**config.mk**
```make
export PLATFORM = asap7
export DESIGN_NAME = inst_loader_flat
export DESIGN_NICKNAME = d
export VERILOG_FILES = /design/src/rtl/inst_loader_pkg.sv /design/src/rtl/inst_loader_if.sv /design/src/rtl/inst_loader_byte_assembler.sv /design/src/rtl/inst_loader.sv /design/src/flat_wrapper.sv
export SDC_FILE = /design/constraint.sdc
export NUM_CORES = 1
export LEC_CHECK = 0
export BUFFER_PORTS_ARGS = -buffer_cell BUFx2_ASAP7_75t_R
export CAP_MARGIN = 20
export CORE_AREA = 1.5 1.5 20.5 11.3
export CORNER = WC
export CTS_CLUSTER_DIAMETER = 10
export DETAILED_ROUTE_END_ITERATION = 7
export DIE_AREA = 0 0 22 12.8
export HOLD_SLACK_MARGIN = 6.0
export PLACE_DENSITY_LB_ADDON = 0.05
export SLEW_MARGIN = 20
export SYNTH_ARGS = -nofsm -noshare
export SYNTH_HDL_FRONTEND = slang
export SYNTH_SLANG_ARGS = --single-unit
```
**constraint.sdc**
```tcl
# times in ps, capacitances in fF
create_clock -name clk -period 730 [get_ports clk]
set_input_delay 146 -clock clk [delete_from_list [all_inputs] [get_ports clk]]
set_output_delay 146 -clock clk [all_outputs]
set_load 5 [all_outputs]
```
**src/rtl/inst_loader_pkg.sv**
```systemverilog
// Shared types and constants for the instruction loader.
// Holds the FSM encoding and the serial word framing.
package inst_loader_pkg;

   localparam int BYTES_PER_WORD = 3;
   localparam int WORD_W         = 19;
   localparam int BCNT_W         = 2;

   typedef enum logic [2:0] {
      S_IDLE   = 3'd0,
      S_HDR    = 3'd1,
      S_DATA   = 3'd2,
      S_WRITE  = 3'd3,
      S_FINISH = 3'd4
   } state_t;

   // A final byte may only carry the 3 top bits of a word.
   function automatic logic top_byte_bad(input logic [7:0] b);
      return |b[7:3];
   endfunction

endpackage

```
**src/rtl/inst_loader_if.sv**
```systemverilog
// Byte-stream input and instruction-memory write bus.
// master is the loader side, slave the stream source / memory.
interface inst_loader_if #(
   parameter int AW = 19,
   parameter int DW = 19
);

   logic [7:0]    byte_in;
   logic          byte_valid;
   logic          byte_ready;
   logic          imem_we;
   logic [AW-1:0] imem_addr;
   logic [DW-1:0] imem_wdata;

   modport master (
      input  byte_in,
      input  byte_valid,
      output byte_ready,
      output imem_we,
      output imem_addr,
      output imem_wdata
   );

   modport slave (
      output byte_in,
      output byte_valid,
      input  byte_ready,
      input  imem_we,
      input  imem_addr,
      input  imem_wdata
   );

endinterface

```
**src/rtl/inst_loader_byte_assembler.sv**
```systemverilog
// Builds a 19-bit little-endian word from 3 serial bytes.
// word shows the value including a byte taken this cycle.
module byte_assembler
   import inst_loader_pkg::*;
(
   input  logic              clk,
   input  logic              rst,
   input  logic              clr,
   input  logic              take,
   input  logic [7:0]        byte_in,
   output logic              last,
   output logic              fmt_bad,
   output logic [WORD_W-1:0] word
);

   logic [WORD_W-1:0] word_q, word_d;
   logic [BCNT_W-1:0] cnt_q, cnt_d;

   assign last    = take && (cnt_q == BCNT_W'(BYTES_PER_WORD - 1));
   assign fmt_bad = last && top_byte_bad(byte_in);
   assign word    = word_d;

   // Place each accepted byte into its slot and advance the count.
   always_comb begin
      word_d = word_q;
      cnt_d  = cnt_q;
      if (clr) begin
         word_d = '0;
         cnt_d  = '0;
      end else if (take) begin
         unique case (cnt_q)
            2'd0:    word_d[7:0]   = byte_in;
            2'd1:    word_d[15:8]  = byte_in;
            default: word_d[18:16] = byte_in[2:0];
         endcase
         cnt_d = last ? '0 : cnt_q + 2'd1;
      end
   end

   // Assembly register and byte counter.
   always_ff @(posedge clk) begin
      if (rst) begin
         word_q <= '0;
         cnt_q  <= '0;
      end else begin
         word_q <= word_d;
         cnt_q  <= cnt_d;
      end
   end

endmodule

```
**src/rtl/inst_loader.sv**
```systemverilog
// Serial instruction loader: header word count, then N words
// written to instruction memory while the CPU is held.
module inst_loader
   import inst_loader_pkg::*;
#(
   parameter int AW = 19,
   parameter int DW = 19
) (
   input  logic         clk,
   input  logic         rst,
   input  logic         start,
   inst_loader_if.master bus,
   output logic         cpu_hold,
   output logic         pc_clear,
   output logic         busy,
   output logic         done,
   output logic         fmt_err
);

   state_t            state_q, state_d;
   logic [AW-1:0]     addr_q, addr_d;
   logic [WORD_W-1:0] wcnt_q, wcnt_d;
   logic              fmt_q, fmt_d;

   logic              sess_start;
   logic              xfer;
   logic              hdr_take, hdr_last, hdr_bad;
   logic              dat_take, dat_last, dat_bad;
   logic [WORD_W-1:0] n_words;
   logic [WORD_W-1:0] dat_word;

   assign sess_start = (state_q == S_IDLE) && start;
   assign xfer       = bus.byte_valid && bus.byte_ready;
   assign hdr_take   = xfer && (state_q == S_HDR);
   assign dat_take   = xfer && (state_q == S_DATA);

   byte_assembler u_hdr (
      .clk     (clk),
      .rst     (rst),
      .clr     (sess_start),
      .take    (hdr_take),
      .byte_in (bus.byte_in),
      .last    (hdr_last),
      .fmt_bad (hdr_bad),
      .word    (n_words)
   );

   byte_assembler u_dat (
      .clk     (clk),
      .rst     (rst),
      .clr     (sess_start),
      .take    (dat_take),
      .byte_in (bus.byte_in),
      .last    (dat_last),
      .fmt_bad (dat_bad),
      .word    (dat_word)
   );

   // State register.
   always_ff @(posedge clk) begin
      if (rst) begin
         state_q <= S_IDLE;
      end else begin
         state_q <= state_d;
      end
   end

   // Next-state logic.
   always_comb begin
      state_d = state_q;
      unique case (state_q)
         S_IDLE: begin
            if (start) state_d = S_HDR;
         end
         S_HDR: begin
            if (hdr_last) begin
               state_d = (n_words == '0) ? S_FINISH : S_DATA;
            end
         end
         S_DATA: begin
            if (dat_last) state_d = S_WRITE;
         end
         S_WRITE: begin
            if ((wcnt_q + WORD_W'(1)) == n_words) begin
               state_d = S_FINISH;
            end else begin
               state_d = S_DATA;
            end
         end
         S_FINISH: begin
            state_d = S_IDLE;
         end
         default: begin
            state_d = S_IDLE;
         end
      endcase
   end

   // Address, written-word count and sticky format error.
   always_comb begin
      addr_d = addr_q;
      wcnt_d = wcnt_q;
      fmt_d  = fmt_q | hdr_bad | dat_bad;
      if (sess_start) begin
         addr_d = '0;
         wcnt_d = '0;
         fmt_d  = 1'b0;
      end else if (state_q == S_WRITE) begin
         addr_d = addr_q + AW'(1);
         wcnt_d = wcnt_q + WORD_W'(1);
      end
   end

   // Datapath registers.
   always_ff @(posedge clk) begin
      if (rst) begin
         addr_q <= '0;
         wcnt_q <= '0;
         fmt_q  <= 1'b0;
      end else begin
         addr_q <= addr_d;
         wcnt_q <= wcnt_d;
         fmt_q  <= fmt_d;
      end
   end

   // Outputs decoded from the current state; bus idles at zero.
   always_comb begin
      bus.byte_ready = 1'b0;
      bus.imem_we    = 1'b0;
      bus.imem_addr  = '0;
      bus.imem_wdata = '0;
      busy           = (state_q != S_IDLE);
      cpu_hold       = (state_q != S_IDLE);
      pc_clear       = 1'b0;
      done           = 1'b0;
      fmt_err        = fmt_q;
      unique case (state_q)
         S_HDR, S_DATA: begin
            bus.byte_ready = 1'b1;
         end
         S_WRITE: begin
            bus.imem_we    = 1'b1;
            bus.imem_addr  = addr_q;
            bus.imem_wdata = DW'(dat_word);
         end
         S_FINISH: begin
            pc_clear = 1'b1;
            done     = 1'b1;
         end
         default: begin
            bus.byte_ready = 1'b0;
         end
      endcase
   end

endmodule

```
**src/flat_wrapper.sv**
```systemverilog
// flat-port wrapper written by rule: the top's interface ports become plain ports
module inst_loader_flat import inst_loader_pkg::*;
#(
   parameter int AW = 19,
   parameter int DW = 19
)
  (clk, rst, start, cpu_hold, pc_clear, busy, done, fmt_err, bus_byte_in, bus_byte_valid, bus_byte_ready, bus_imem_we, bus_imem_addr, bus_imem_wdata);
  inst_loader_if #(.AW(AW), .DW(DW)) bus_i ();
  input  logic clk;
  input  logic rst;
  input  logic start;
  output logic cpu_hold;
  output logic pc_clear;
  output logic busy;
  output logic done;
  output logic fmt_err;
  input wire logic [$bits(bus_i.byte_in)-1:0] bus_byte_in;
  input wire logic [$bits(bus_i.byte_valid)-1:0] bus_byte_valid;
  output wire logic [$bits(bus_i.byte_ready)-1:0] bus_byte_ready;
  output wire logic [$bits(bus_i.imem_we)-1:0] bus_imem_we;
  output wire logic [$bits(bus_i.imem_addr)-1:0] bus_imem_addr;
  output wire logic [$bits(bus_i.imem_wdata)-1:0] bus_imem_wdata;
  assign bus_i.byte_in = bus_byte_in;
  assign bus_i.byte_valid = bus_byte_valid;
  assign bus_byte_ready = bus_i.byte_ready;
  assign bus_imem_we = bus_i.imem_we;
  assign bus_imem_addr = bus_i.imem_addr;
  assign bus_imem_wdata = bus_i.imem_wdata;
  inst_loader #(.AW(AW), .DW(DW)) u_core (.clk(clk), .rst(rst), .start(start), .bus(bus_i), .cpu_hold(cpu_hold), .pc_clear(pc_clear), .busy(busy), .done(done), .fmt_err(fmt_err));
endmodule
```
**asap7_excerpts/config.mk**
```make
# Excerpt of asap7/config.mk
# The design's config.mk overrides what is set with ?=.
export DONT_USE_CELLS          = *x1p*_ASAP7* *xp*_ASAP7*
export DONT_USE_CELLS          += SDF* ICG*
export IO_PLACER_H             ?= M4
export IO_PLACER_V             ?= M5
export PLACE_DENSITY ?= 0.60
export MIN_ROUTING_LAYER       ?= M2
export MIN_CLK_ROUTING_LAYER   ?= M4
export MAX_ROUTING_LAYER       ?= M7
```
**asap7_excerpts/tech.lef**
```lef
# Excerpt of asap7/lef/asap7_tech_1x_201209.lef
LAYER M2
  TYPE ROUTING ;
  DIRECTION HORIZONTAL ;
  WIDTH 0.018 ;
  PITCH 0.045 0.036 ;
END M2
LAYER M3
  TYPE ROUTING ;
  DIRECTION VERTICAL ;
  PITCH 0.036 ;
  WIDTH 0.018 ;
END M3
LAYER M4
  TYPE ROUTING ;
  DIRECTION HORIZONTAL ;
  PITCH 0.048 ;
  WIDTH 0.024 ;
END M4
LAYER M5
  TYPE ROUTING ;
  DIRECTION VERTICAL ;
  PITCH 0.048 ;
  WIDTH 0.024 ;
END M5
LAYER M6
  TYPE ROUTING ;
  DIRECTION HORIZONTAL ;
  PITCH 0.064 ;
  WIDTH 0.032 ;
END M6
LAYER M7
  TYPE ROUTING ;
  DIRECTION VERTICAL ;
  PITCH 0.064 ;
  WIDTH 0.032 ;
  TYPE ROUTING ;
  DIRECTION VERTICAL ;
END M7
# Excerpt of asap7/lef/asap7sc7p5t_28_R_1x_220121a.lef
SITE asap7sc7p5t
  CLASS CORE ;
  SIZE 0.054 BY 0.270 ;
END asap7sc7p5t
```
**asap7_excerpts/setRC.tcl**
```tcl
# Excerpt of asap7/setRC.tcl
# kohm/um and fF/um, for estimates until the routed wires are extracted.
set_layer_rc -layer M2 -resistance 4.62311E-02 -capacitance 1.84542E-01
set_layer_rc -layer M3 -resistance 3.63251E-02 -capacitance 1.53955E-01
set_layer_rc -layer M4 -resistance 2.03083E-02 -capacitance 1.89434E-01
set_layer_rc -layer M5 -resistance 1.93005E-02 -capacitance 1.71593E-01
set_layer_rc -layer M6 -resistance 1.18619E-02 -capacitance 1.76146E-01
set_layer_rc -layer M7 -resistance 1.25311E-02 -capacitance 1.47030E-01
set_wire_rc -signal -resistance 3.23151E-02 -capacitance 1.73323E-01
set_wire_rc -clock -resistance 5.13971E-02 -capacitance 1.44549E-01
```
**asap7_excerpts/cells.lib**
```liberty
/* An excerpt, not the whole library; the values are those that the flow read. Cells: for some kinds
   of gate, the type with the most total area after synthesis of the first run. It also covers part
   of the worst setup path after synthesis of the first run. Delay tables are given for some arcs of
   that path, cut to the rows and columns near its slews and loads. Where several tables fit an
   arc's edges, the slowest sets its delay; tables that set no delay on this path are left out.
   Further tables are examples, with their first few index points only. All files have the units and
   conditions of the first. Everything else is left out. */
/* asap7/lib/NLDM/asap7sc7p5t_SEQ_RVT_SS_nldm_220123.lib */
library (asap7sc7p5t_SEQ_RVT_SS_nldm_220123) {
  delay_model : table_lookup;
  capacitive_load_unit (1,ff);
  leakage_power_unit : "1pW";
  time_unit : "1ps";
  voltage_unit : "1V";
  input_threshold_pct_fall : 50;
  input_threshold_pct_rise : 50;
  nom_temperature : 100;
  nom_voltage : 0.63;
  output_threshold_pct_fall : 50;
  output_threshold_pct_rise : 50;
  slew_lower_threshold_pct_fall : 10;
  slew_lower_threshold_pct_rise : 10;
  slew_upper_threshold_pct_fall : 90;
  slew_upper_threshold_pct_rise : 90;
  operating_conditions (PVT_0P63V_100C) {
    process : 1;
    temperature : 100;
    voltage : 0.63;
  }
  lu_table_template (delay_template_7x7) {
    variable_1 : input_net_transition;
    variable_2 : total_output_net_capacitance;
  }
  power_lut_template (passive_power_template_7x1) {
    variable_1 : input_transition_time;
  }
  cell (DFFHQNx1_ASAP7_75t_R) {
    area : 0.2916;
    leakage_power () {
      value : 3148.24;
    }
    pin (QN) {
      direction : output;
      function : "IQN";
      timing () {
        related_pin : "CLK";
        timing_sense : non_unate;
        timing_type : rising_edge;
        cell_fall (delay_template_7x7) {
          index_1 ("5, 10, 20");
          index_2 ("1.44, 2.88");
          values ( \
            "77.2515, 90.3294", \
            "79.0601, 92.1511", \
            "82.6789, 95.7604" \
          );
        }
      }
    }
    pin (CLK) {
      direction : input;
      capacitance : 0.446638;
      internal_power () {
        when : "(!D * !QN)";
        fall_power (passive_power_template_7x1) {
          index_1 ("5, 10");
          values ( \
            "0.451302, 0.449199" \
          );
        }
      }
    }
    pin (D) {
      direction : input;
      capacitance : 0.524726;
    }
    ff (IQN,IQNN) {
      clocked_on : "CLK";
      next_state : "!D";
    }
  }
}
/* asap7/lib/NLDM/asap7sc7p5t_SIMPLE_RVT_SS_nldm_211120.lib.gz */
library (asap7sc7p5t_SIMPLE_RVT_SS_nldm_211120) {
  lu_table_template (delay_template_7x7_x1) {
    variable_1 : input_net_transition;
    variable_2 : total_output_net_capacitance;
  }
  power_lut_template (power_template_7x7_x1) {
    variable_1 : input_transition_time;
    variable_2 : total_output_net_capacitance;
  }
  cell (AND2x2_ASAP7_75t_R) {
    area : 0.08748;
    leakage_power () {
      value : 2258.46;
    }
    pin (Y) {
      direction : output;
      function : "(A * B)";
      timing () {
        related_pin : "B";
        timing_sense : positive_unate;
        timing_type : combinational;
        cell_rise (delay_template_7x7_x1) {
          index_1 ("5, 10, 20");
          index_2 ("1.44, 2.88");
          values ( \
            "27.9971, 33.6814", \
            "29.6422, 35.3243", \
            "32.8624, 38.5289" \
          );
        }
      }
      internal_power () {
        related_pin : "B";
        rise_power (power_template_7x7_x1) {
          index_1 ("5, 10");
          index_2 ("1.44, 2.88");
          values ( \
            "0.138848, 0.144898", \
            "0.13715, 0.142799" \
          );
        }
      }
    }
    pin (A) {
      direction : input;
      capacitance : 0.447496;
    }
    pin (B) {
      direction : input;
      capacitance : 0.490388;
    }
  }
  cell (NAND2x1_ASAP7_75t_R) {
    area : 0.08748;
    leakage_power () {
      value : 1019.9;
    }
    pin (Y) {
      direction : output;
      function : "(!A) + (!B)";
    }
    pin (A) {
      direction : input;
      capacitance : 0.924899;
    }
    pin (B) {
      direction : input;
      capacitance : 0.924444;
    }
  }
  cell (NOR2x1_ASAP7_75t_R) {
    area : 0.08748;
    leakage_power () {
      value : 1352.53;
    }
    pin (Y) {
      direction : output;
      function : "(!A * !B)";
    }
    pin (A) {
      direction : input;
      capacitance : 0.940205;
    }
    pin (B) {
      direction : input;
      capacitance : 0.955654;
    }
  }
  cell (OR2x2_ASAP7_75t_R) {
    area : 0.08748;
    pin (Y) {
      direction : output;
      function : "(A) + (B)";
      timing () {
        related_pin : "B";
        timing_sense : positive_unate;
        timing_type : combinational;
        cell_fall (delay_template_7x7_x1) {
          index_1 ("40, 80");
          index_2 ("1.44, 2.88");
          values ( \
            "45.0362, 50.2291", \
            "54.9314, 60.3567" \
          );
        }
      }
    }
    pin (A) {
      direction : input;
      capacitance : 0.473034;
    }
    pin (B) {
      direction : input;
      capacitance : 0.486821;
    }
  }
  cell (OR3x1_ASAP7_75t_R) {
    area : 0.08748;
    pin (Y) {
      direction : output;
      function : "(A) + (B) + (C)";
      timing () {
        related_pin : "C";
        timing_sense : positive_unate;
        timing_type : combinational;
        cell_fall (delay_template_7x7_x1) {
          index_1 ("10, 20, 40, 80");
          index_2 ("0.72, 1.44, 2.88, 5.76");
          values ( \
            "44.2832, 49.8127, 58.8612, 74.3498", \
            "46.2898, 51.8108, 60.8392, 76.32", \
            "49.9615, 55.4759, 64.4735, 79.9924", \
            "55.8616, 61.5917, 70.8082, 86.4769" \
          );
        }
      }
    }
    pin (A) {
      direction : input;
      capacitance : 0.549179;
    }
    pin (B) {
      direction : input;
      capacitance : 0.510903;
    }
    pin (C) {
      direction : input;
      capacitance : 0.511424;
    }
  }
  cell (OR4x1_ASAP7_75t_R) {
    area : 0.10206;
    pin (Y) {
      direction : output;
      function : "(A) + (B) + (C) + (D)";
      timing () {
        related_pin : "D";
        timing_sense : positive_unate;
        timing_type : combinational;
        cell_fall (delay_template_7x7_x1) {
          index_1 ("20, 40, 80");
          index_2 ("0.72, 1.44, 2.88");
          values ( \
            "59.705, 66.0229, 76.118", \
            "62.8918, 69.2171, 79.3043", \
            "68.3739, 74.7798, 84.9038" \
          );
        }
      }
    }
    pin (A) {
      direction : input;
      capacitance : 0.553988;
    }
    pin (B) {
      direction : input;
      capacitance : 0.50988;
    }
    pin (C) {
      direction : input;
      capacitance : 0.505853;
    }
    pin (D) {
      direction : input;
      capacitance : 0.524946;
    }
  }
  cell (OR5x1_ASAP7_75t_R) {
    area : 0.11664;
    pin (Y) {
      direction : output;
      function : "(A) + (B) + (C) + (D) + (E)";
      timing () {
        related_pin : "E";
        timing_sense : positive_unate;
        timing_type : combinational;
        cell_fall (delay_template_7x7_x1) {
          index_1 ("5, 10, 20, 40");
          index_2 ("1.44, 2.88, 5.76");
          values ( \
            "77.7301, 88.9244, 106.953", \
            "78.8959, 90.0949, 108.141", \
            "80.7947, 91.9709, 110.042", \
            "83.8743, 95.0801, 113.129" \
          );
        }
      }
    }
    pin (A) {
      direction : input;
      capacitance : 0.483058;
    }
    pin (B) {
      direction : input;
      capacitance : 0.434739;
    }
    pin (C) {
      direction : input;
      capacitance : 0.433194;
    }
    pin (D) {
      direction : input;
      capacitance : 0.434474;
    }
    pin (E) {
      direction : input;
      capacitance : 0.47167;
    }
  }
  cell (XOR2x2_ASAP7_75t_R) {
    area : 0.16038;
    pin (Y) {
      direction : output;
      function : "(A * !B) + (!A * B)";
      timing () {
        related_pin : "B";
        timing_sense : negative_unate;
        timing_type : combinational;
        when : "A";
        cell_rise (delay_template_7x7_x1) {
          index_1 ("10, 20, 40");
          index_2 ("1.44, 2.88");
          values ( \
            "49.7618, 55.7399", \
            "53.2917, 59.2748", \
            "59.9333, 65.8999" \
          );
        }
      }
    }
    pin (A) {
      direction : input;
      capacitance : 0.847255;
    }
    pin (B) {
      direction : input;
      capacitance : 0.901156;
    }
  }
}
```
* Word level (Yosys, flattened, before mapping) *
Cells that the tools add are included.

word-level totals
  register bits after elaboration = 84
  latch bits = 0
  RAM bits = 0
  memory bits (read-only) = 0
  input port bits = 12
  output and inout bits = 45
  word-level logic and storage cells = 68
  memories kept = 0

operators by class
  add/subtract/negate cells = 4
  $mul = 0
  div/mod/pow operators = 0
  order comparisons = 0
  equality and inequality tests = 12
  shift operators = 0
  mux-type cells = 23
  bitwise logic cells = 2
  reductions and logical operators = 19

operators with widths
  operator                                        count
  2-to-1 mux 19 bit                               6
  adder 19 x 1 -> 19 bit (second input constant)  2
  2-to-1 mux 8 bit                                4
  2-to-1 mux 3 bit                                7
  == test 19 bit                                  1
  zero test 19 bit                                1
  one-hot mux 3 bit (4 select lines)              1
  logical AND 1 bit                               8
  OR reduction 2 bit                              4
  == test 3 x 2 -> 1 bit (second input constant)  2
  inequality test 2 bit (second input constant)   3
  OR reduction 5 bit                              1
  adder 2 x 1 -> 2 bit (second input constant)    2
  == test 2 x 1 -> 1 bit (second input constant)  2
  == test 2 bit (second input constant)           2
  zero test 2 bit                                 2
  2-to-1 mux 2 bit                                2
  == test 3 x 1 -> 1 bit (second input constant)  1
  == test 3 bit (second input constant)           1
  zero test 3 bit                                 1
  2-to-1 mux 1 bit                                3
  AND reduction 3 bit                             1
  nonzero test 3 bit                              1
  bitwise OR 1 bit                                2

* Logic depth before layout (Yosys ltp) *
Gate-level depths: netlist of the first run.

  depth in word-level cells = 11
  mapped depth = 12
  gate-level depth less buffers = 9

* Hierarchy *
Synthesis of the first run repeated with hierarchy kept, for this count alone.

unflattened totals
  cells, all modules = 636
  area total of the unflattened synthesis = 81.677 sq um

by module, submodules not included
  module          times used  cells each  area each (sq um)  seq. area each (sq um)
  inst_loader     1           336         42.078             12.247
  byte_assembler  2           150         19.800             6.124

* Worst setup path before layout of the first run *
No wires, ideal clock.

  path kind = register to register
  from = register u_core.addr_q[1]
  to = register u_core.addr_q[18]
  library setup time = 28.1 ps
  arrival time = 635.4 ps
  data required time = 701.9 ps
  path slack = 66.5 ps
  cell stages (with the launch flop) = 10
  path buffers = 0
  period minus slack after synthesis = 663.5 ps
  path through = DFFHQNx1 OR2x2 OR5x1 OR3x1 OR3x1 OR4x1 OR4x1 OR4x1 XOR2x2 AND2x2

on the way
  longest elaborated chain between the ends = 1

RTL lines
  element                   RTL line            RTL
  start: declaration        inst_loader.sv:21   logic [AW-1:0] addr_q, addr_d;
  start signal: assignment  inst_loader.sv:121  addr_q <= addr_d;
  adder 19 x 1 -> 19 bit    inst_loader.sv:109  addr_d = addr_q + AW'(1);

Every way passes these cells.
A chain may end at the register's enable or synchronous reset.

* Final worst setup path of the first run *
  from = register u_core.state_q[0]
  to = output port bus_imem_wdata[12]

on the way
  longest elaborated chain between the ends = 8
  elaborated cells on any way between the ends = 12
  classes of those cells = eq/ne: 3; mux: 4; reduce/logical: 5

RTL lines
  element                                                                  RTL line                               RTL
  start: declaration                                                       inst_loader.sv:20                      state_t state_q, state_d;
  start signal: assignment                                                 inst_loader.sv:64                      state_q <= state_d;
  == test 3 x 2 -> 1 bit / == test 3 x 1 -> 1 bit (equally long branches)  inst_loader.sv:35, inst_loader.sv:138
  OR reduction 2 bit                                                       inst_loader.sv:138                     unique case (state_q)
  2-to-1 mux 1 bit                                                         inst_loader.sv:138
  logical AND 1 bit                                                        inst_loader.sv:33                      assign xfer = bus.byte_valid && bus.byte_ready;
  logical AND 1 bit                                                        inst_loader.sv:35                      assign dat_take = xfer && (state_q == S_DATA);
  2-to-1 mux 19 bit                                                        inst_loader_byte_assembler.sv:30       end else if (take) begin
  2-to-1 mux 19 bit                                                        inst_loader_byte_assembler.sv:27       if (clr) begin
  2-to-1 mux 19 bit (*)                                                    inst_loader.sv:138
  end: declaration                                                         flat_wrapper.sv:22                     output wire logic [$bits(bus_i.imem_wdata)-1:0] bus_imem_wdata;

Every way passes the cells marked *; elsewhere a longest branch is shown, timed or not.

* Use of the excerpt's cells after synthesis of the first run *
cells by type
  library cell      count  area of all instances (sq um)
  DFFHQNx1          84     24.494
  AND2x2            60     5.249
  NAND2x1           49     4.287
  NOR2x1            44     3.849
  OR3x1             33     2.887
  XOR2x2            15     2.406
  OR4x1             20     2.041
  OR5x1             13     1.516
  OR2x2             15     1.312
  other types (20)  224    21.593
  all cells         557    69.634

* Slew, load and delay along the worst setup path after synthesis of the first run *
No wires, ideal clock.

launch
  path kind = register to register
  clock arrival at the launching flip-flop = 0.0 ps

arc by arc
  library cell  pins     transitions  slew at the input (ps)  output load (fF)  arc delay (ps)  arrival at the output (ps)
  DFFHQNx1      CLK->QN  rise->fall   0.0                     2.32              83.4            83.4
  OR2x2         B->Y     fall->fall   49.2                    0.96              45.5            129.0
  OR5x1         E->Y     fall->fall   16.0                    2.42              87.7            216.6
  OR3x1         C->Y     fall->fall   44.4                    2.78              64.5            281.2
  OR3x1         C->Y     fall->fall   39.5                    2.95              64.8            345.9
  OR4x1         D->Y     fall->fall   41.4                    1.51              69.9            415.8
  OR4x1         D->Y     fall->fall   31.6                    1.95              71.5            487.3
  OR4x1         D->Y     fall->fall   35.7                    1.40              68.1            555.4
  XOR2x2        B->Y     fall->rise   30.1                    0.49              52.7            608.1
  AND2x2        B->Y     rise->rise   13.6                    0.52              27.2            635.4

end of the path
  arrival time = 635.4 ps
  data required time = 701.9 ps
  path slack = 66.5 ps

==> results of run 1 <==
per-layer routing:
layer  vias up  global-route usage (%)  wire length [um]  part of all wire [%]
M7           -                       0                 0                     0
M6           0                       0                 0                     0
M5           0                    1.14                27                   1.8
M4          34                    2.71               113                   7.5
M3         204                    11.5               642                    42
M2        2658                    16.7               733                    48
M1        1959                       -                 -                     -
critical path, stage by stage (launching register included):
cell      delay [ps]
DFFHQNx2         119
INVx1             29
BUFx2             42
OR5x1             61
BUFx2             66
NAND2x1           30
OA21x2            39
AND2x2            30
BUFx2             42
cells in the final DEF (no fill, tap or decap), types with 2 or more instances in the layout:
cell type	synthesis	final
OR4x1	20	20
NAND2x1	49	49
AO21x1	18	18
OR5x1	13	13
AND5x1	3	3
AND4x1	2	2
OA21x2	22	22
AO221x1	2	2
AOI21x1	2	2
BUFx2	48	81
XNOR2x2	19	19
OAI21x1	8	8
OA211x2	29	29
INVx1	25	25
OR2x2	15	15
OR3x1	33	33
AND3x1	32	31
NOR2x1	44	44
INVx3	0	3
BUFx3	4	4
AND2x2	60	60
BUFx10	0	2
BUFx4	0	9
NAND3x1	3	3
XNOR2x1	2	2
XOR2x2	15	15
DFFHQNx1	84	83
cell type report:
type | count | area [um^2] | area share, %
flip-flops and latches | 84 | 24.5 | 32.3
repair buffers | 85 | 6.34 | 8.37
multi-input cells | 394 | 40.0 | 52.8
well taps | 70 | 2.04 | 2.69
clock inverters | 3 | 0.219 | 0.289
clock buffers | 13 | 1.47 | 1.94
inverters | 26 | 1.15 | 1.52
timing repair:
item | CTS | global route
gates resized for setup | 1 | 4
setup endpoints to repair | 8 | 16
setup buffers | 1 | 1
pin swaps | 0 | 0
report_power, final:
group          internal (uW)  switching (uW)
clock network           29.7            37.2
registers                109            1.26
logic                   13.7            17.5
registers in the layout, summed over array words and instances, names as in the netlist:
| name | count |
|---|---|
| u_core.addr_q | 19 |
| u_core.u_dat.cnt_q | 2 |
| u_core.fmt_err | 1 |
| u_core.wcnt_q | 19 |
| u_core.state_q | 3 |
| u_core.u_hdr.word_q | 19 |
| u_core.u_dat.word_q | 19 |
| u_core.u_hdr.cnt_q | 2 |
through the flow:
stage | cells | power (uW) | setup slack (ps) | utilization, % | hold WS [ps]
CTS | 674 | 211 | 3.25 | 42.2 | 100
global route | 675 | 216 | 2.33 | 42.3 | 95.8
finish | 675 | 209 | 24.4 | 42.3 | 101
floorplan | 557 | 141 | 66.5 | - | 99.0
global placement | 657 | 147 | 25.5 | 41.2 | 102
detailed placement | 657 | 147 | 20.7 | 41.2 | 103
cell families after synthesis:
kind of cell	Yosys count	synth area share (%)
AOI/OAI and AO/OA	84	13.3
xor gates and xnor gates	36	8.33
buffers and inverters	79	7.35
DFF	84	35.2
and+or+nand+nor	274	35.9
path summary, 6_finish.rpt:
kind	endpoint	start	depth (start not counted)	slack (ps)
max	bus_imem_wdata[12]	u_core.state_q[0]$_SDFFE_PP0P_	8	24
min	u_core.u_hdr.word_q[8]$_SDFF_PP0_	rst	2	101
max reg2reg	u_core.addr_q[18]$_SDFFE_PP0P_	u_core.state_q[2]$_SDFFE_PP0P_	10	28
min reg2reg	u_core.fmt_err$_SDFF_PP0_	u_core.fmt_err$_SDFF_PP0_	2	102
==> impl_metrics.toml, run 1 <==
[synthesis]
synth_common_cells = "84 x DFFHQNx1, 60 x AND2x2, 49 x NAND2x1, 48 x BUFx2, 44 x NOR2x1"
synthTopCellsByArea = "DFFHQNx1 35%, AND2x2 7.5%, NAND2x1 6.2%"
synth.distinct_cells = 29
ys_seq_area_share_pct = 35.2
synth-warning-count = 1
syn_area_per_cell_um2 = 0.125
synth_most_common_cell = "DFFHQNx1"
async_flop_share_pct = 0
synth_fp_nets = 569
synth_top_area_share_pct = 35.2
synth_top_area_cell = "DFFHQNx1"
synth_top_flop_cell = "DFFHQNx1"
synth_cells = 557
synth_seq_cells = 84
synthesis.area_um2 = 69.6

[cells_and_area]
diodes = 0
drive_above_1_share_pct = 44.0
finalNetCount = 612
synthToLayoutAreaGrowth_pct = 8.82
stdcell_area_um2 = 75.8
fillers = 933

[floorplanning]
fp.dieH_um = 12.8
num_rows = 35
core_area_um2 = 179
num_io_pins = 57
initial_utilization_pct = 38.9
die_w_um = 22
die_area_um2 = 282

[clocking]
clk_path_buf_depth = 2
root_buffer = "BUFx4"
cts_tree = "built"
cts_max_level = 3
clk_latency_ps = 97
clkSlewWorstSetupHoldPaths_ps = 41
clkSinkCount = 84
cts_buffers = 9
postCtsHoldBufs = 0

[placed_design]
place.gp.congestion = 0.546
io_buffer_count = 56
dp_hpwl_um = 1090
placed_cell_area_um2 = 73.8

[drt]
drt_iter0_markers = 139
detail-route-antenna-nets = 0
drt-total-wl_um = 1520
drc = 0
via_per_inst = 7.19
num_vias = 4855
drt_first_pass_iters = 3
wire_per_inst_um = 2.25

[critical_path]
worstSetupStartpointType = "flip-flop"
critPathCaptureType = "output pin"
cp_max_fo = 17
worst_ep_arrival_time_ps = 560
critPathKind = "flip-flop to output pin"
worstPathRequired_ps = 584

[global_routing]
grt_first_pass_wirelength_um = 2330
grt_usage_pct = 6.55
first_global_vias = 4360
grt_max_degree = 49
grt_overflow = 0

[power_and_ir_drop]
p_leak_uw = 1.11
vdd_drop_max_mv = 0.938
power_per_cell_area_nw_per_um2 = 2760

[timing]
final.setup.tns_ps = 0
finalSetupViolCount = 0
worst_slew_pin_slew_ps = 204
fmax_mhz = 1420
timing.final.crit_share_pct = 96.7
period_minus_slack_ps = 706
clock_skew_ps = 7.95
hold_violations = 0
drv_slew = 0
rsz0062_at_grt = "false"
slew_headroom_pct = 36.3

[worst_hold_path]
hold_class = "input pin to flip-flop"

[flow_run]
drv_cap = 0

[status]
status = "finished, final reports clean"
Power figures use the tool's default switching activity.
==> run 2, diff against run 1 <==
- CELL_PAD_IN_SITES_DETAIL_PLACEMENT: unset -> 1
- CELL_PAD_IN_SITES_GLOBAL_PLACEMENT: unset -> 1
==> run 2 against run 1 <==
Compared with the run above:
- non-clock buffer count fell by 2
- register-to-register slack gained 22 ps
- setup slack better by 6.0 ps
- final area fell by 0.17%
- maximum frequency is 0.86% higher
- combinational power is essentially flat
- largest cell class unchanged
==> impl_metrics.toml, run 2 (synthesis gave the netlist of run 1 again) <==
[power_and_ir_drop]
clkPwrFrac_pct = 32.9
pwr-share-comb_pct = 15.2
internal_power_uw = 155
switching_share_pct = 26.4
p_leak_uw = 1.10
vdd_drop_max_mv = 0.877
p_sw_uw = 55.8
power_per_cell_area_nw_per_um2 = 2800
seqPwrFrac_pct = 51.9

[cells_and_area]
final_common_cell = "DFFHQNx1"
fillers = 1141
drive_above_1_share_pct = 43.5
synthToLayoutAreaGrowth_pct = 8.63
layout_common_cells = "84 x DFFHQNx1, 79 x BUFx2, 60 x AND2x2"
diodes = 0
finalNetCount = 610

[timing]
timing.final.crit_share_pct = 95.8
period_minus_slack_ps = 700
fmax_mhz = 1430
hold_violations = 0
clock_skew_ps = 7.24
holdWs_ps = 99.5
rsz0062_at_grt = "false"
worst_slew_pin_slew_ps = 203
layout_setup_ws_ps = 30.4
finalSetupViolCount = 0
final.setup.tns_ps = 0
slew_headroom_pct = 36.4
drv_slew = 0

[critical_path]
worst_ep_arrival_time_ps = 554
critPathKind = "flip-flop to output pin"
worstSetupStartpointType = "flip-flop"
cp_max_fo = 17
critPathCaptureType = "output pin"
worstPathRequired_ps = 584

[placed_design]
place.gp.congestion = 0.548
io_buffer_count = 56
dp_slack_ps = 29.4
dp_hpwl_um = 1130

[floorplanning]
die_area_um2 = 282
core_area_um2 = 179
die_w_um = 22
fp.dieH_um = 12.8
num_rows = 35
initial_utilization_pct = 38.9
num_io_pins = 57

[global_routing]
grt_first_pass_wirelength_um = 2430
grt_overflow = 0
first_global_vias = 4528
grt_usage_pct = 6.73
grt_max_degree = 49

[drt]
drt_first_pass_iters = 4
wire_per_inst_um = 2.31
drt_iter0_markers = 109
detail-route-antenna-nets = 0
via_per_inst = 7.12
drt-total-wl_um = 1550
drc = 0
num_vias = 4786

[clocking]
root_buffer = "BUFx4"
clk_path_buf_depth = 2
clkSinkCount = 84
cts_max_level = 3
clk_latency_ps = 94
cts_tree = "built"
clkSlewWorstSetupHoldPaths_ps = 39
cts_buffers = 9

[worst_hold_path]
hold_class = "input pin to flip-flop"

[flow_run]
drv_cap = 0

[status]
status = "finished, final reports clean"
-- run 2: worst max-delay path, stage by stage, from the launching register on --
cell and delay [ps]:
DFFHQNx1 93, BUFx3 43, NAND2x1 35, OR5x1 76
BUFx2 66, NAND2x1 30, OA21x2 38, AND2x2 30
BUFx2 43
-- run 2: per-layer routing --
metal | part of all wire, % | wire length [um] | global-route usage (%) | up-vias
M5 | 1.9 | 30 | 1.12 | 0
M6 | 0 | 0 | 0 | 0
M2 | 49 | 768 | 17.7 | 2630
M1 | - | - | - | 1954
M3 | 43 | 662 | 11.9 | 164
M7 | 0 | 0 | 0 | -
M4 | 5.9 | 91 | 2.05 | 38
-- run 2: layout make-up --
class / instances / area, um^2 / share of cell area, %
repair buffers: 83 / 6.15 / 8.13
clock buffers: 12 / 1.55 / 2.04
multi-input cells: 394 / 40.0 / 52.9
inverters: 26 / 1.17 / 1.54
flip-flops and latches: 84 / 24.5 / 32.4
clock inverters: 3 / 0.219 / 0.289
well taps: 70 / 2.04 / 2.70
-- run 2: metrics by stage --
step                utilization, %  instances  total power, uW  cell area [um^2]
finish                        42.2        672              212              75.6
global route                  42.2        672              218              75.6
CTS                           42.2        671              213              75.6
detailed placement            41.1        654              146              73.6
global placement              41.1        654              146              73.6
floorplan                        -        557              141              69.6
-- run 2: path summary, 6_finish.rpt --
| check | cells after the start | end | from | slack (ps) |
|---|---|---|---|---|
| max | 8 | bus_imem_wdata[14] | u_core.state_q[2]$_SDFFE_PP0P_ | 30 |
| min | 2 | u_core.u_hdr.word_q[3]$_SDFF_PP0_ | rst | 99 |
| max reg2reg | 10 | u_core.addr_q[18]$_SDFFE_PP0P_ | u_core.state_q[2]$_SDFFE_PP0P_ | 50 |
| min reg2reg | 2 | u_core.fmt_err$_SDFF_PP0_ | u_core.fmt_err$_SDFF_PP0_ | 102 |
-- run 2: repair_timing --
action / in CTS / in global routing
setup buffers: 2 / 1
hold buffers: 0 / 0
setup endpoints to repair: 8 / 7
resized for setup: 2 / 0
-- run 2: power groups by stage --
stage / Combinational, uW / Clock, uW / Sequential, uW
finish: 32.2 / 69.6 / 110
global route: 33.9 / 74.3 / 110
CTS: 32.3 / 71.1 / 110
detailed placement: 31.6 / 0 / 115
global placement: 31.7 / 0 / 115
floorplan: 26.2 / 0 / 114
==> run 3, diff against run 2 <==
- ABC_CLOCK_PERIOD_IN_PS: unset -> 830
- clock period: 730 -> 830 ps (I/O delays scaled with it)
==> run 3 against run 2 <==
Compared with the run above:
- clock-buffer cell count grew 1
- sequential share of layout area grew 0.28 points
- combinational power shrank 16%
- flip-flop and latch count is the same
- largest power group unchanged
- sequential power shrank 12%
- setup slack gained 6.8 ps
- critical path depth is the same
- non-clock buffer count shrank 14
- clock power grew 0.7%
- die area is the same
- global-route usage shrank 0.060 points
- highest routed layer unchanged
- final area shrank 0.85%
==> impl_metrics.toml, run 3 (synthesis gave the netlist of run 1 again) <==
[status]
status = "finished, final reports clean"

[placed_design]
placed_cell_area_um2 = 72.9
dp_hpwl_um = 1110
place.gp.congestion = 0.565
io_buffer_count = 56

[critical_path]
r2r_setup_slack_ps = 119
critPathKind = "flip-flop to output pin"
worstSetupStartpointType = "flip-flop"
critPathCaptureType = "output pin"
r2r_cells = 9
cp_max_fo = 12
worstPathRequired_ps = 664
r2r-end = "u_core.state_q[2]$_SDFFE_PP0P_"
worst_ep_arrival_time_ps = 627
r2r-start = "u_core.state_q[0]$_SDFFE_PP0P_"

[cells_and_area]
final_common_cell = "DFFHQNx1"
layout_common_cells = "84 x DFFHQNx1, 68 x BUFx2, 60 x AND2x2"
finalNetCount = 596
synthToLayoutAreaGrowth_pct = 7.71
fillers = 1155
drive_above_1_share_pct = 42.2
stdcell_area_um2 = 75.0
diodes = 0
final_core_util_pct = 41.9

[timing]
fmax_mhz = 1260
finalSetupViolCount = 0
hold_violations = 0
slew_headroom_pct = 29.6
period_minus_slack_ps = 793
worst_slew_pin_slew_ps = 225
drv_slew = 0
timing.final.crit_share_pct = 95.5
final.setup.tns_ps = 0
rsz0062_at_grt = "false"
clock_skew_ps = 7.68

[drt]
drc = 0
wire_per_inst_um = 2.34
detail-route-antenna-nets = 0
via_per_inst = 7.19
drt_iter0_markers = 90
drt_first_pass_iters = 2
wl_m4_um = 85
num_vias = 4729
drt-total-wl_um = 1540
route.m3.wl_um = 673
wl_m2_um = 760

[floorplanning]
num_io_pins = 57
fp.dieH_um = 12.8
num_rows = 35
core_area_um2 = 179
die_w_um = 22
initial_utilization_pct = 38.9
die_area_um2 = 282

[worst_hold_path]
hold_depth = 2
holdCritStartpoint = "u_core.addr_q[0]$_SDFFE_PP0P_"
holdPathEnd = "u_core.addr_q[0]$_SDFFE_PP0P_"
hold_class = "flip-flop to flip-flop"

[power_and_ir_drop]
power_per_cell_area_nw_per_um2 = 2590
p_leak_uw = 1.09
vdd_drop_max_mv = 0.865

[flow_run]
drv_cap = 0

[global_routing]
grt_first_pass_wirelength_um = 2400
grt_max_degree = 49
grt_usage_pct = 6.67
first_global_vias = 4482
grt_overflow = 0

[clocking]
root_buffer = "BUFx4"
postCtsHoldBufs = 0
cts_tree = "built"
cts_max_level = 3
post-cts-setup-buffers = 0
cts_buffers = 9
clkSlewWorstSetupHoldPaths_ps = 42
clk_latency_ps = 96
clk_path_buf_depth = 2
clkSinkCount = 84
-- run 3: cell count changes in the layout (fill, tap and decap cells not counted) --
cell / previous run / this run
BUFx2: 79 / 68
BUFx3: 4 / 0
BUFx24: 1 / 2
BUFx4f: 1 / 0
BUFx5: 1 / 2
BUFx6f: 0 / 1
INVx3: 3 / 2
-- run 3: repair_timing --
item | 4_1_cts | 5_1_grt
gates resized for setup | 0 | 1
endpoints found under the hold margin | 0 | 0
setup endpoints to repair | 0 | 5
-- run 3: metal layers --
layer  global-route usage (%)  vias to the layer above  part of all wire (%)
M4                       2.31                       33                   5.5
M5                      0.873                        0                   1.2
M3                       12.2                      162                    44
M7                          0                        -                     0
M6                          0                        0                     0
M2                       17.0                     2608                    49
M1                          -                     1926                     -
-- run 3: through the flow --
step / std cells / hold WS (ps) / total power, uW / setup slack, ps
3_3_place_gp: 643 / 103 / 129 / 92.5
2_1_floorplan: 557 / 99.0 / 124 / 152
5_1_grt: 658 / 109 / 200 / 7.41
6_report: 658 / 104 / 194 / 37.1
4_1_cts: 658 / 104 / 196 / 5.26
3_5_place_dp: 643 / 104 / 129 / 88.6
-- run 3: how the worst max path moves through the flow --
stage	from	end	slack (ps)	cells after the start
final	u_core.state_q[1]$_SDFFE_PP0P_	bus_imem_wdata[4]	37	8
after global routing	u_core.state_q[1]$_SDFFE_PP0P_	bus_imem_wdata[4]	7	8
after CTS	u_core.state_q[1]$_SDFFE_PP0P_	bus_imem_wdata[4]	5	8
after detailed placement	bus_byte_valid	u_core.state_q[2]$_SDFFE_PP0P_	89	11
after global placement	bus_byte_valid	u_core.state_q[2]$_SDFFE_PP0P_	93	10
after floorplan	bus_byte_valid	u_core.state_q[2]$_SDFFE_PP0P_	152	9
-- run 3: worst max-delay path, cell delays in order, from the launching register on --
cell and delay, ps:
DFFHQNx1 128, INVx2 60, AND3x1 73, AND3x1 88
BUFx6f 54, NOR2x1 18, AO21x1 38, AND2x2 31
BUFx2 43
-- run 3: area by class of cell --
type                       count  area (um^2)  area share, %
inverter                      26         1.17           1.56
clock inverter                 2        0.146          0.194
sequential                    84         24.5           32.7
multi-input combinational    394         40.0           53.4
clock buffer                  13         1.94           2.59
timing repair buffer          69         5.19           6.92
tap                           70         2.04           2.72
-- run 3: power by group --
group	internal (uW)	leakage, uW	switching [uW]
Clock	36.8	0.0387	33.2
Sequential	95.6	0.211	1.34
Combinational	11.5	0.844	14.9
Total	144	1.09	49.5
